$ cat src/rtl/rpn_stack_calc.sv
// rpn_stack_calc: button-driven RPN calculator with a DEPTH-entry operand stack.
// Raw buttons are synchronised and edge-detected; a single FSM handles push,
// exec and clear, and flags overflow/underflow in a sticky error bit.
// Optional feature macro: RPN_MUL_EN (op 11 becomes a*b instead of a^b).
module rpn_stack_calc #(
    parameter int W     = 4,
    parameter int DEPTH = 4
) (
    input  logic                         clk,
    input  logic                         rst_n,
    input  logic [W-1:0]                 sw,
    input  logic [1:0]                   op,
    input  logic [2:0]                   btn,
    output logic [W-1:0]                 ld,
    output logic [W-1:0]                 top,
    output logic [$clog2(DEPTH+1)-1:0]   depth,
    output logic                         err
);

    localparam int DW = $clog2(DEPTH + 1);
    localparam logic [DW-1:0] FULL = DW'(DEPTH);
    localparam logic [DW-1:0] ONE  = DW'(1);
    localparam logic [DW-1:0] TWO  = DW'(2);

    typedef enum logic [1:0] {
        S_IDLE  = 2'd0,
        S_PART  = 2'd1,
        S_READY = 2'd2,
        S_ERR   = 2'd3
    } state_t;

    state_t          state_q;
    logic [W-1:0]    stack_q [DEPTH];
    logic [W-1:0]    ld_q;
    logic [DW-1:0]   depth_q;
    logic            err_q;

    logic [2:0]      sync1_q;
    logic [2:0]      sync2_q;
    logic [2:0]      dly_q;
    logic [2:0]      pulse;
    logic [W-1:0]    alu_r;

    // Result of the selected operation; all arithmetic wraps modulo 2^W.
    function automatic logic [W-1:0] alu(input logic [W-1:0] a,
                                         input logic [W-1:0] b,
                                         input logic [1:0]   sel);
        logic [W-1:0] r;
        case (sel)
            2'b00:   r = a + b;
            2'b01:   r = a - b;
            2'b10:   r = a & b;
`ifdef RPN_MUL_EN
            default: r = a * b;
`else
            default: r = a ^ b;
`endif
        endcase
        return r;
    endfunction

    // Two-flop synchroniser plus a delay flop per button for rising-edge detection.
    always_ff @(posedge clk or negedge rst_n) begin
        if (!rst_n) begin
            sync1_q <= '0;
            sync2_q <= '0;
            dly_q   <= '0;
        end else begin
            sync1_q <= btn;
            sync2_q <= sync1_q;
            dly_q   <= sync2_q;
        end
    end

    assign pulse = sync2_q & ~dly_q;
    assign alu_r = alu(stack_q[1], stack_q[0], op);

    // Calculator FSM: clear beats exec beats push when pulses coincide.
    always_ff @(posedge clk or negedge rst_n) begin
        if (!rst_n) begin
            state_q <= S_IDLE;
            for (int i = 0; i < DEPTH; i++) stack_q[i] <= '0;
            ld_q    <= '0;
            depth_q <= '0;
            err_q   <= 1'b0;
        end else if (pulse[2]) begin
            state_q <= S_IDLE;
            for (int i = 0; i < DEPTH; i++) stack_q[i] <= '0;
            ld_q    <= '0;
            depth_q <= '0;
            err_q   <= 1'b0;
        end else if (pulse[1]) begin
            case (state_q)
                S_READY: begin
                    stack_q[0] <= alu_r;
                    for (int i = 1; i < DEPTH - 1; i++) stack_q[i] <= stack_q[i+1];
                    stack_q[DEPTH-1] <= '0;
                    ld_q    <= alu_r;
                    depth_q <= depth_q - ONE;
                    state_q <= (depth_q == TWO) ? S_PART : S_READY;
                end
                S_IDLE, S_PART: begin
                    err_q   <= 1'b1;
                    state_q <= S_ERR;
                end
                default: ;
            endcase
        end else if (pulse[0]) begin
            if (state_q != S_ERR) begin
                if (depth_q == FULL) begin
                    err_q   <= 1'b1;
                    state_q <= S_ERR;
                end else begin
                    for (int i = DEPTH - 1; i > 0; i--) stack_q[i] <= stack_q[i-1];
                    stack_q[0] <= sw;
                    depth_q    <= depth_q + ONE;
                    state_q    <= ((depth_q + ONE) >= TWO) ? S_READY : S_PART;
                end
            end
        end
    end

    assign ld    = ld_q;
    assign top   = stack_q[0];
    assign depth = depth_q;
    assign err   = err_q;

endmodule
$ cat config.mk
export PLATFORM = asap7
export DESIGN_NAME = rpn_stack_calc
export DESIGN_NICKNAME = d
export VERILOG_FILES = /design/src/rtl/rpn_stack_calc.sv
export SDC_FILE = /design/constraint.sdc
export NUM_CORES = 1
export LEC_CHECK = 0
export BUFFER_PORTS_ARGS = -buffer_cell BUFx2_ASAP7_75t_R
export CORE_MARGIN = 1.2
export CORE_UTILIZATION = 64
export CORNER = TC
export CTS_CLUSTER_DIAMETER = 5
export DETAILED_ROUTE_END_ITERATION = 10
export PLACE_DENSITY = 0.87
export SLEW_MARGIN = 5
export SYNTH_ARGS = -nofsm -noshare
export SYNTH_HDL_FRONTEND = slang
export SYNTH_SLANG_ARGS = --single-unit
$ cat constraint.sdc
# times in ps, capacitances in fF
create_clock -name clk -period 510 [get_ports clk]
set_input_delay 25.5 -clock clk [delete_from_list [all_inputs] [get_ports clk]]
set_output_delay 25.5 -clock clk [all_outputs]
set_load 2 [all_outputs]
==> results.tsv, run 1 <==
stage	metric	value	unit
timing	Final Hold Fails	0	
power	leakage	21.5	nW
critical_path	CP cell instances	AO21x1, XNOR2x2, FAx1, FAx1, XNOR2x2, XNOR2x2, XNOR2x2, OA211x2, OAI22x1	
logic_synthesis	Yosys cell types	34	
power	Max VDD drop	2680	uV
placement	Routability Congestion	0.579	
drt	M2 Wirelength	197	um
power	Clk pwr share	11.7	%
power	Switching Share	39.3	%
clock_tree	# H-tree levels	2	
cells_and_area	area delta synth->final	14.6	%
critical_path	Crit Path Max Fanout	5	
critical_path	slowest library cell on the worst path	DFFASRHQNx1	
power	net switching power	0.162	mW
cells_and_area	share of layout cells above drive strength 1	29.6	%
grt	total track usage	8.15	%
timing	fin. max-slew vios	0	
timing	Fmax achieved	2710	MHz
logic_synthesis	post-synth top area share	42.9	%
critical_path	Worst EP required	545	ps
clock_tree	Clk pin slew, worst setup/hold paths	32	ps
drt	routed wl M3	280	um
clock_tree	CTS root buf	BUFx2	
floorplan	Die Wd	9.35	um
grt	first-pass GRT wire length	910	um
logic_synthesis	register area share after synthesis	42.9	%
grt	largest net degree at the start of global routing	36	
outcome	status	complete, no violations	
power	Seq pwr share	34.2	%
timing	final worst hold slack	3.23	ps
floorplan	# IOs	23	
drt	DRC	0	
critical_path	Worst Setup Start Kind	flop	
timing	setup tns final	0	ps
power	Logic pwr share	54.0	%
critical_path	crit-path most repeated cell	XNOR2x2	
drt	M4 wire len	62	um
logic_synthesis	Post-Syn Instances	220	
timing	Max transition margin	51.3	%
floorplan	core area	46.7	um2
grt	gr ovfl total	0	
cells_and_area	Inserted Diodes	0	
cells_and_area	Final nets	289	
floorplan	die area	87.5	um2
clock_tree	worst skew pair latency	52	ps
logic_synthesis	Ys Warns	1	
drt	DRT Wirelength	562	um
drt	uppermost routed layer	M5	
hold_path	HP Class	input pin to flop	
grt	vias in the first global route	1961	
logic_synthesis	Async SR Flop Fraction	100	%
clock_tree	Num CTS Buffers	5	
job	Max-Cap Viols	0	
floorplan	cell row count	25	
floorplan	effective utilization at floorplan	66.3	%
drt	first-iteration detailed-routing DRC count	77	
drt	antenna viol nets, final	0	
power	Pint	0.250	mW
placement	Port Buffers	22	
clock_tree	CTS tree	done	
timing	Worst Skew	5.05	ps
placement	post-DP HPWL	389	um
clock_tree	clock sink count	35	
drt	DRT Pass-1 Iters	4	
power	Tot Pwr	0.412	mW
logic_synthesis	Top FF cell, synth	DFFASRHQNx1	
clock_tree	post_cts resized	0	
drt	routed vias	2268	
power	power per cell area	11600	nW/um2
critical_path	Max stage delay on crit path	76	ps
logic_synthesis	#FFs+latches synth	35	
drt	DR WL/cell	1.72	um
timing	# setup viols final	0	
floorplan	Die Ht	9.35	um
logic_synthesis	post-synthesis cell area	31.0	um2
cells_and_area	fin area	35.5	um2
placement	post-placement cell area	34.1	um2
timing	Final min period	369	ps
critical_path	CP endpoint kind	flop	
logic_synthesis	synthesized area per cell	0.141	um2
critical_path	WP data arrival	404	ps
drt	Vias/cell	6.94	
critical_path	path type of the worst setup path	flop to flop	
logic_synthesis	area leader, netlist	DFFASRHQNx1	
timing	RSZ-0062 raised after global routing	no	
cells_and_area	Filler cells	256	
clock_tree	Bufs on Longest Clock Path	2	
logic_synthesis	synth top area cells	DFFASRHQNx1 (43%), AO21x1 (5.7%), AO32x1 (5.3%)	
timing	Slew @ Worst Pin	156	ps
timing	period utilization	72.4	%
==> cell families (layout without fill, tap and decap cells) <==
kind of cell	count (synthesis)	count (layout)	share of synthesized area (%)
xor gates and xnor gates	9	9	4.66
and+or+nand+nor	60	60	18.5
buffers and inverters	47	70	9.19
AOI/OAI and AO/OA	66	66	23.4
DFF	35	35	42.9
other	1	35	0.141
adders and majority gates	2	2	1.32
==> cell usage after synthesis, drive strengths merged (7+ instances only) <==
cell type  number
OR3             7
AO21           20
NAND2          18
AND3           10
OA21           10
AND2            8
AO32           14
INV            30
XNOR2           9
BUF            17
DFFASRHQN      35
==> power by group through the flow <==
stage          sequential [mW]  combinational, mW  clock (mW)
3_3_place_gp             0.143              0.218           0
5_1_grt                  0.143              0.233      0.0509
3_5_place_dp             0.143              0.220           0
4_1_cts                  0.141              0.222      0.0483
6_report                 0.141              0.222      0.0483
2_1_floorplan            0.135              0.205           0
==> cells in the final DEF, fill, tap and decap left out <==
cell type     n
TIEHIx1      35
AO21x1       20
OA22x2        3
OR4x1         5
NAND2x1      16
INVx1        28
AND2x4        1
OAI21x1       5
NOR3x1        1
OR5x1         1
AND3x1       10
AND4x1        2
DFFASRHQNx1  35
AND2x2        7
AO22x1        2
OR3x1         6
NOR2x1        5
OA21x2       10
NAND2x2       2
NAND3x1       1
BUFx2        38
AO221x1       3
OAI22x1       2
AOI21x1       2
INVx2         2
BUFx3         1
OR2x2         2
BUFx10        1
XNOR2x2       9
OR3x2         1
AO32x1       14
OA211x2       5
FAx1          2
==> timing repair <==
item	CTS	global route
setup buffers	0	0
hold buffers	7	2
endpoints found under the hold margin	18	2
==> area by class of cell <==
type	count	area (um2)	share of cell area, %
multi-input combinational	137	14.8	41.7
sequential	35	13.3	37.4
timing repair buffer	32	2.35	6.62
tie	35	1.53	4.32
tap	50	1.46	4.11
inverter	30	1.34	3.78
clock buffer	8	0.714	2.01
==> registers in the layout, summed over array words and instances (netlist names) <==
| signal | count |
|---|---|
| depth | 3 |
| dly_q | 3 |
| err | 1 |
| ld | 4 |
| stack_q | 12 |
| state_q | 2 |
| sync1_q | 3 |
| sync2_q | 3 |
| top | 4 |
==> per-layer routing <==
metal / track usage [%] / up-vias
M3: 16.3 / 166
M4: 2.80 / 24
M1: - / 832
M6: 0 / 0
M7: 0 / -
M5: 2.86 / 0
M2: 17.8 / 1246
==> critical path: cells and delay by family, from the launching register on <==
kind / cells / cell delay [ps]
AO/OA/AOI/OAI: 3 / 77
XOR/XNOR: 4 / 138
adder cells (fa/ha/maj): 2 / 62
flip-flops: 1 / 76
==> path summary, 6_finish.rpt <==
kind                                      startpoint              endpoint  slack, ps  cells past startpoint
min in group asynchronous                      rst_n     ld[0]$_DFFE_PN0P_         12                      2
worst max register to register    top[0]$_DFFE_PN0P_    top[3]$_DFFE_PN0P_        141                      9
max in group asynchronous                      rst_n  depth[2]$_DFFE_PN0P_        463                      2
worst max-delay path              top[0]$_DFFE_PN0P_    top[3]$_DFFE_PN0P_        141                      9
worst min-delay path                          btn[0]  sync1_q[0]$_DFF_PN0_          3                      3
worst min register to register  sync1_q[1]$_DFF_PN0_  sync2_q[1]$_DFF_PN0_         44                      1
==> stage by stage <==
stage	worst slack, ps	util [%]	std cells
detailed placement	128	73.1	310
finish	141	76.0	327
global route	128	76.0	327
global placement	132	73.1	310
floorplan	146	-	254
CTS	141	75.7	325
No activity file was read; power rests on OpenSTA's default activity.
==> inputs of run 2 (changes only) <==
--- a/config.mk
+++ b/config.mk
@@ -7,11 +7,11 @@
 export LEC_CHECK = 0
 export BUFFER_PORTS_ARGS = -buffer_cell BUFx2_ASAP7_75t_R
 export CORE_MARGIN = 1.2
-export CORE_UTILIZATION = 64
+export CORE_UTILIZATION = 59
 export CORNER = TC
 export CTS_CLUSTER_DIAMETER = 5
 export DETAILED_ROUTE_END_ITERATION = 10
-export PLACE_DENSITY = 0.87
+export PLACE_DENSITY = 0.81
 export SLEW_MARGIN = 5
 export SYNTH_ARGS = -nofsm -noshare
 export SYNTH_HDL_FRONTEND = slang
==> constraint.sdc (replaced) <==
# times in ps, capacitances in fF
create_clock -name clk -period 380 [get_ports clk]
set_input_delay 19 -clock clk [delete_from_list [all_inputs] [get_ports clk]]
set_output_delay 19 -clock clk [all_outputs]
set_load 2 [all_outputs]
==> results.tsv, run 2 (synthesis results as in run 1) <==
stage	metric	value	unit
clock_tree	CTS root buf	BUFx2	
placement	Routability Congestion	0.553	
grt	gr ovfl total	0	
timing	# setup viols final	0	
timing	Final min period	357	ps
timing	Final Hold Fails	0	
floorplan	core area	50.4	um2
cells_and_area	area delta synth->final	17.7	%
critical_path	WP data arrival	394	ps
cells_and_area	Inserted Diodes	0	
cells_and_area	Final nets	300	
critical_path	FF-to-FF setup slack	23	ps
critical_path	reg2reg path depth	9	
power	Tot Pwr	0.560	mW
drt	DRT Wirelength	596	um
power	power per cell area	15400	nW/um2
floorplan	effective utilization at floorplan	61.4	%
drt	M4 wire len	66	um
clock_tree	CTS tree	done	
cells_and_area	commonest non-fill, non-tap cell in the layout	BUFx2	
critical_path	CP endpoint kind	flop	
placement	post-DP HPWL	409	um
clock_tree	Num CTS Buffers	5	
power	leakage	22.5	nW
power	Switching Share	39.5	%
clock_tree	Post-CTS Setup Inserts	0	
critical_path	start of the worst register-to-register path	top[0]$_DFFE_PN0P_	
grt	total track usage	8.31	%
timing	period utilization	94.0	%
critical_path	Crit Path Max Fanout	2	
critical_path	Worst EP required	417	ps
clock_tree	worst skew pair latency	53	ps
power	Seq pwr share	33.4	%
floorplan	cell row count	26	
drt	Vias/cell	6.80	
clock_tree	# H-tree levels	2	
placement	Port Buffers	22	
drt	routed vias	2313	
timing	RSZ-0062 raised after global routing	no	
timing	Slew @ Worst Pin	147	ps
grt	largest net degree at the start of global routing	36	
timing	final worst hold slack	3.07	ps
drt	routed wl M3	310	um
hold_path	HP Class	input pin to async pin	
drt	DR WL/cell	1.75	um
power	Logic pwr share	54.7	%
timing	fin. max-slew vios	0	
floorplan	Die Ht	9.64	um
critical_path	CP cell instances	AO21x1, XNOR2x2, FAx1, FAx1, XNOR2x2, XNOR2x2, XNOR2x2, OA211x2, OAI22x1	
critical_path	CP startpoint	top[0]$_DFFE_PN0P_	
power	net switching power	0.221	mW
drt	first-iteration detailed-routing DRC count	34	
clock_tree	clock sink count	35	
critical_path	path type of the worst setup path	flop to flop	
timing	Fmax achieved	2800	MHz
grt	vias in the first global route	2120	
timing	Max transition margin	54.1	%
floorplan	die area	93.0	um2
drt	antenna viol nets, final	0	
power	Max VDD drop	3630	uV
critical_path	Max stage delay on crit path	66	ps
critical_path	Worst Setup Start Kind	flop	
clock_tree	Bufs on Longest Clock Path	2	
grt	first-pass GRT wire length	960	um
timing	Worst Skew	5.52	ps
cells_and_area	Top reg by flops	stack_q	
critical_path	crit-path most repeated cell	XNOR2x2	
critical_path	slowest library cell on the worst path	DFFASRHQNx1	
floorplan	Die Wd	9.64	um
clock_tree	Clk pin slew, worst setup/hold paths	35	ps
cells_and_area	Largest register FFs	12	
power	Clk pwr share	11.9	%
floorplan	# IOs	23	
cells_and_area	most frequent cells in the layout	BUFx2 (41), DFFASRHQNx1 (35), TIEHIx1 (35), INVx1 (28), AO21x1 (20)	
outcome	status	complete, no violations	
job	Max-Cap Viols	0	
clock_tree	post_cts resized	0	
drt	M2 Wirelength	205	um
drt	DRT Pass-1 Iters	4	
cells_and_area	share of layout cells above drive strength 1	32.3	%
drt	DRC	0	
timing	setup tns final	0	ps
critical_path	Reg-to-Reg End	top[3]$_DFFE_PN0P_	
power	Pint	0.339	mW
==> run 2: cell count changes in the layout (fill, tap and decap cells not counted), sizes merged <==
| cell | delta |
|---|---|
| BUF | +10 |
| INV | +1 |
==> run 2: worst max-delay path: cells and delay by family (launching register included) <==
| family | cells | cell delay (ps) |
|---|---|---|
| AO/OA/AOI/OAI | 3 | 75 |
| XOR/XNOR | 4 | 138 |
| adder cells (fa/ha/maj) | 2 | 61 |
| flip-flops | 1 | 66 |
==> run 2: worst max path at each step <==
stage	endpoint	slack, ps
4_1_cts	top[3]$_DFFE_PN0P_	23
5_1_grt	top[3]$_DFFE_PN0P_	13
6_report	top[3]$_DFFE_PN0P_	23
2_1_floorplan	top[3]$_DFFE_PN0P_	16
3_5_place_dp	top[3]$_DFFE_PN0P_	24
3_3_place_gp	top[3]$_DFFE_PN0P_	28
==> run 2: routing by layer <==
| metal | GRT usage, % | part of all wire (%) | up-vias |
|---|---|---|---|
| M1 | - | - | 854 |
| M2 | 16.9 | 34 | 1267 |
| M3 | 18.0 | 52 | 174 |
| M4 | 2.79 | 11 | 18 |
| M5 | 2.44 | 2.2 | 0 |
| M6 | 0 | 0 | 0 |
| M7 | 0 | 0 | - |
==> run 2: timing repair <==
| action | 4_1_cts | 5_1_grt |
|---|---|---|
| hold buffers | 12 | 1 |
| hold endpoints to repair | 40 | 1 |
| endpoints found under the setup margin | 0 | 0 |
==> run 2: cell type report <==
class                           instances  area [um2]
Clock buffer                            7       0.642
Clock inverter                          1      0.0875
Fill cell                             258        14.0
Inverter                               30        1.34
Multi-Input combinational cell        137        14.8
Sequential cell                        35        13.3
Tap cell                               52        1.52
Tie cell                               35        1.53
Timing Repair Buffer                   43        3.25
==> run 2: through the flow <==
stage	utilization, %	setup WS (ps)	cells	instance area [um2]
detailed placement	68.9	23.8	319	34.8
global route	72.3	13.1	340	36.4
finish	72.3	22.7	340	36.4
global placement	68.9	27.8	319	34.8
CTS	72.1	22.6	339	36.4
floorplan	-	16.3	254	32.4
==> run 2: power by group through the flow <==
| stage | logic, mW | clock network, mW | registers (mW) |
|---|---|---|---|
| floorplan | 0.275 | 0 | 0.182 |
| global placement | 0.299 | 0 | 0.190 |
| detailed placement | 0.303 | 0 | 0.191 |
| CTS | 0.305 | 0.0669 | 0.187 |
| global route | 0.320 | 0.0698 | 0.190 |
| finish | 0.306 | 0.0664 | 0.187 |
==> inputs of run 3 (changes only) <==
--- a/config.mk
+++ b/config.mk
@@ -11,7 +11,7 @@
 export CORNER = TC
 export CTS_CLUSTER_DIAMETER = 5
 export DETAILED_ROUTE_END_ITERATION = 10
-export PLACE_DENSITY = 0.81
+export PLACE_DENSITY = 0.82
 export SLEW_MARGIN = 5
 export SYNTH_ARGS = -nofsm -noshare
 export SYNTH_HDL_FRONTEND = slang
==> results.tsv, run 3 (synthesis results as in run 1) <==
stage	metric	value	unit
timing	Final WS setup	20.7	ps
floorplan	Die Wd	9.64	um
placement	Setup WS pre-CTS	23.4	ps
critical_path	WP data arrival	397	ps
grt	gr ovfl total	0	
placement	post-placement cell area	34.8	um2
cells_and_area	fin area	36.5	um2
grt	vias in the first global route	2119	
job	Max-Cap Viols	0	
clock_tree	clock sink count	35	
critical_path	Crit Path Max Fanout	2	
cells_and_area	Largest register FFs	12	
timing	setup tns final	0	ps
drt	first-iteration detailed-routing DRC count	63	
drt	antenna viol nets, final	0	
drt	M2 Wirelength	204	um
timing	Max transition margin	52.4	%
floorplan	cell row count	26	
placement	Port Buffers	22	
cells_and_area	area delta synth->final	17.8	%
floorplan	die area	93.0	um2
clock_tree	Clk pin slew, worst setup/hold paths	37	ps
timing	Slew @ Worst Pin	152	ps
clock_tree	worst skew pair latency	54	ps
timing	Final Hold Fails	1	
drt	M4 wire len	66	um
drt	uppermost routed layer	M5	
critical_path	FF-to-FF setup slack	21	ps
drt	DRT Wirelength	586	um
floorplan	# IOs	23	
cells_and_area	Inserted Diodes	0	
power	power per cell area	15400	nW/um2
cells_and_area	post-layout util	72.3	%
hold_path	HP Class	input pin to async pin	
grt	largest net degree at the start of global routing	36	
clock_tree	post_cts resized	0	
placement	Routability Congestion	0.545	
timing	RSZ-0062 raised after global routing	no	
floorplan	effective utilization at floorplan	61.4	%
clock_tree	Num CTS Buffers	5	
drt	DR WL/cell	1.72	um
clock_tree	# H-tree levels	2	
outcome	failing checks	negative hold slack	
drt	routed vias	2312	
critical_path	path type of the worst setup path	flop to flop	
timing	Worst Skew	6.09	ps
timing	Final min period	359	ps
drt	DRC	0	
grt	first-pass GRT wire length	970	um
cells_and_area	most frequent cells in the layout	BUFx2 (40), DFFASRHQNx1 (35), TIEHIx1 (35), INVx1 (28), AO21x1 (20)	
floorplan	core area	50.4	um2
timing	final worst hold slack	-1.04	ps
outcome	status	finished with violations	
critical_path	start of the worst register-to-register path	top[0]$_DFFE_PN0P_	
timing	# setup viols final	0	
clock_tree	CTS tree	done	
placement	post-DP HPWL	408	um
clock_tree	Bufs on Longest Clock Path	2	
critical_path	reg2reg path depth	9	
floorplan	Die Ht	9.64	um
drt	Vias/cell	6.80	
drt	DRT Pass-1 Iters	4	
cells_and_area	Final nets	300	
cells_and_area	Top reg by flops	stack_q	
critical_path	Reg-to-Reg End	top[3]$_DFFE_PN0P_	
drt	routed wl M3	302	um
critical_path	CP endpoint kind	flop	
power	leakage	22.6	nW
clock_tree	CTS root buf	BUFx2	
grt	total track usage	8.27	%
critical_path	Worst EP required	418	ps
power	Max VDD drop	3340	uV
timing	period utilization	94.6	%
timing	fin. max-slew vios	0	
critical_path	Worst Setup Start Kind	flop	
cells_and_area	commonest non-fill, non-tap cell in the layout	BUFx2	
cells_and_area	share of layout cells above drive strength 1	32.3	%
timing	Fmax achieved	2780	MHz
==> run 3: power breakdown <==
| part | total, mW | internal (mW) | switching, mW |
|---|---|---|---|
| Clock | 0.0676 | 0.0272 | 0.0404 |
| Sequential | 0.187 | 0.148 | 0.0391 |
| Combinational | 0.305 | 0.163 | 0.143 |
==> run 3: through the flow <==
stage	instances	power, mW	hold slack, ps
after global placement	319	0.488	24.4
after CTS	340	0.560	3.55
after detailed placement	319	0.493	24.5
final	340	0.560	-1.04
after floorplan	254	0.457	-2.16
after global routing	340	0.582	3.16
==> run 3: area by class of cell <==
| type | count | area (um2) |
|---|---|---|
| Sequential cell | 35 | 13.3 |
| Tap cell | 52 | 1.52 |
| Clock buffer | 6 | 0.569 |
| Clock inverter | 2 | 0.175 |
| Multi-Input combinational cell | 137 | 14.8 |
| Tie cell | 35 | 1.53 |
| Timing Repair Buffer | 43 | 3.25 |
| Fill cell | 262 | 14.0 |
| Inverter | 30 | 1.34 |
==> run 3: worst max-delay path: stages (launching register included) <==
cell	delay (ps)
DFFASRHQNx1	69
AO21x1	28
XNOR2x2	32
FAx1	27
FAx1	34
XNOR2x2	41
XNOR2x2	29
XNOR2x2	36
OA211x2	33
OAI22x1	14
==> run 3: repair_timing <==
item / CTS / global route
hold endpoints to repair: 42 / 0
hold buffers: 13 / 0
setup buffers: 0 / 0
==> run 3: worst max path at each step <==
stage / from / endpoint / slack [ps] / cells past startpoint
2_1_floorplan: top[0]$_DFFE_PN0P_ / top[3]$_DFFE_PN0P_ / 16 / 9
3_3_place_gp: top[0]$_DFFE_PN0P_ / top[3]$_DFFE_PN0P_ / 27 / 9
3_5_place_dp: top[0]$_DFFE_PN0P_ / top[3]$_DFFE_PN0P_ / 23 / 9
4_1_cts: top[0]$_DFFE_PN0P_ / top[3]$_DFFE_PN0P_ / 22 / 9
5_1_grt: top[0]$_DFFE_PN0P_ / top[3]$_DFFE_PN0P_ / 9 / 9
6_report: top[0]$_DFFE_PN0P_ / top[3]$_DFFE_PN0P_ / 21 / 9
==> run 3: routing by layer <==
metal / vias up / global-route usage (%)
M1: 854 / -
M2: 1271 / 17.5
M3: 170 / 17.7
M4: 17 / 2.93
M5: 0 / 1.83
M6: 0 / 0
M7: - / 0
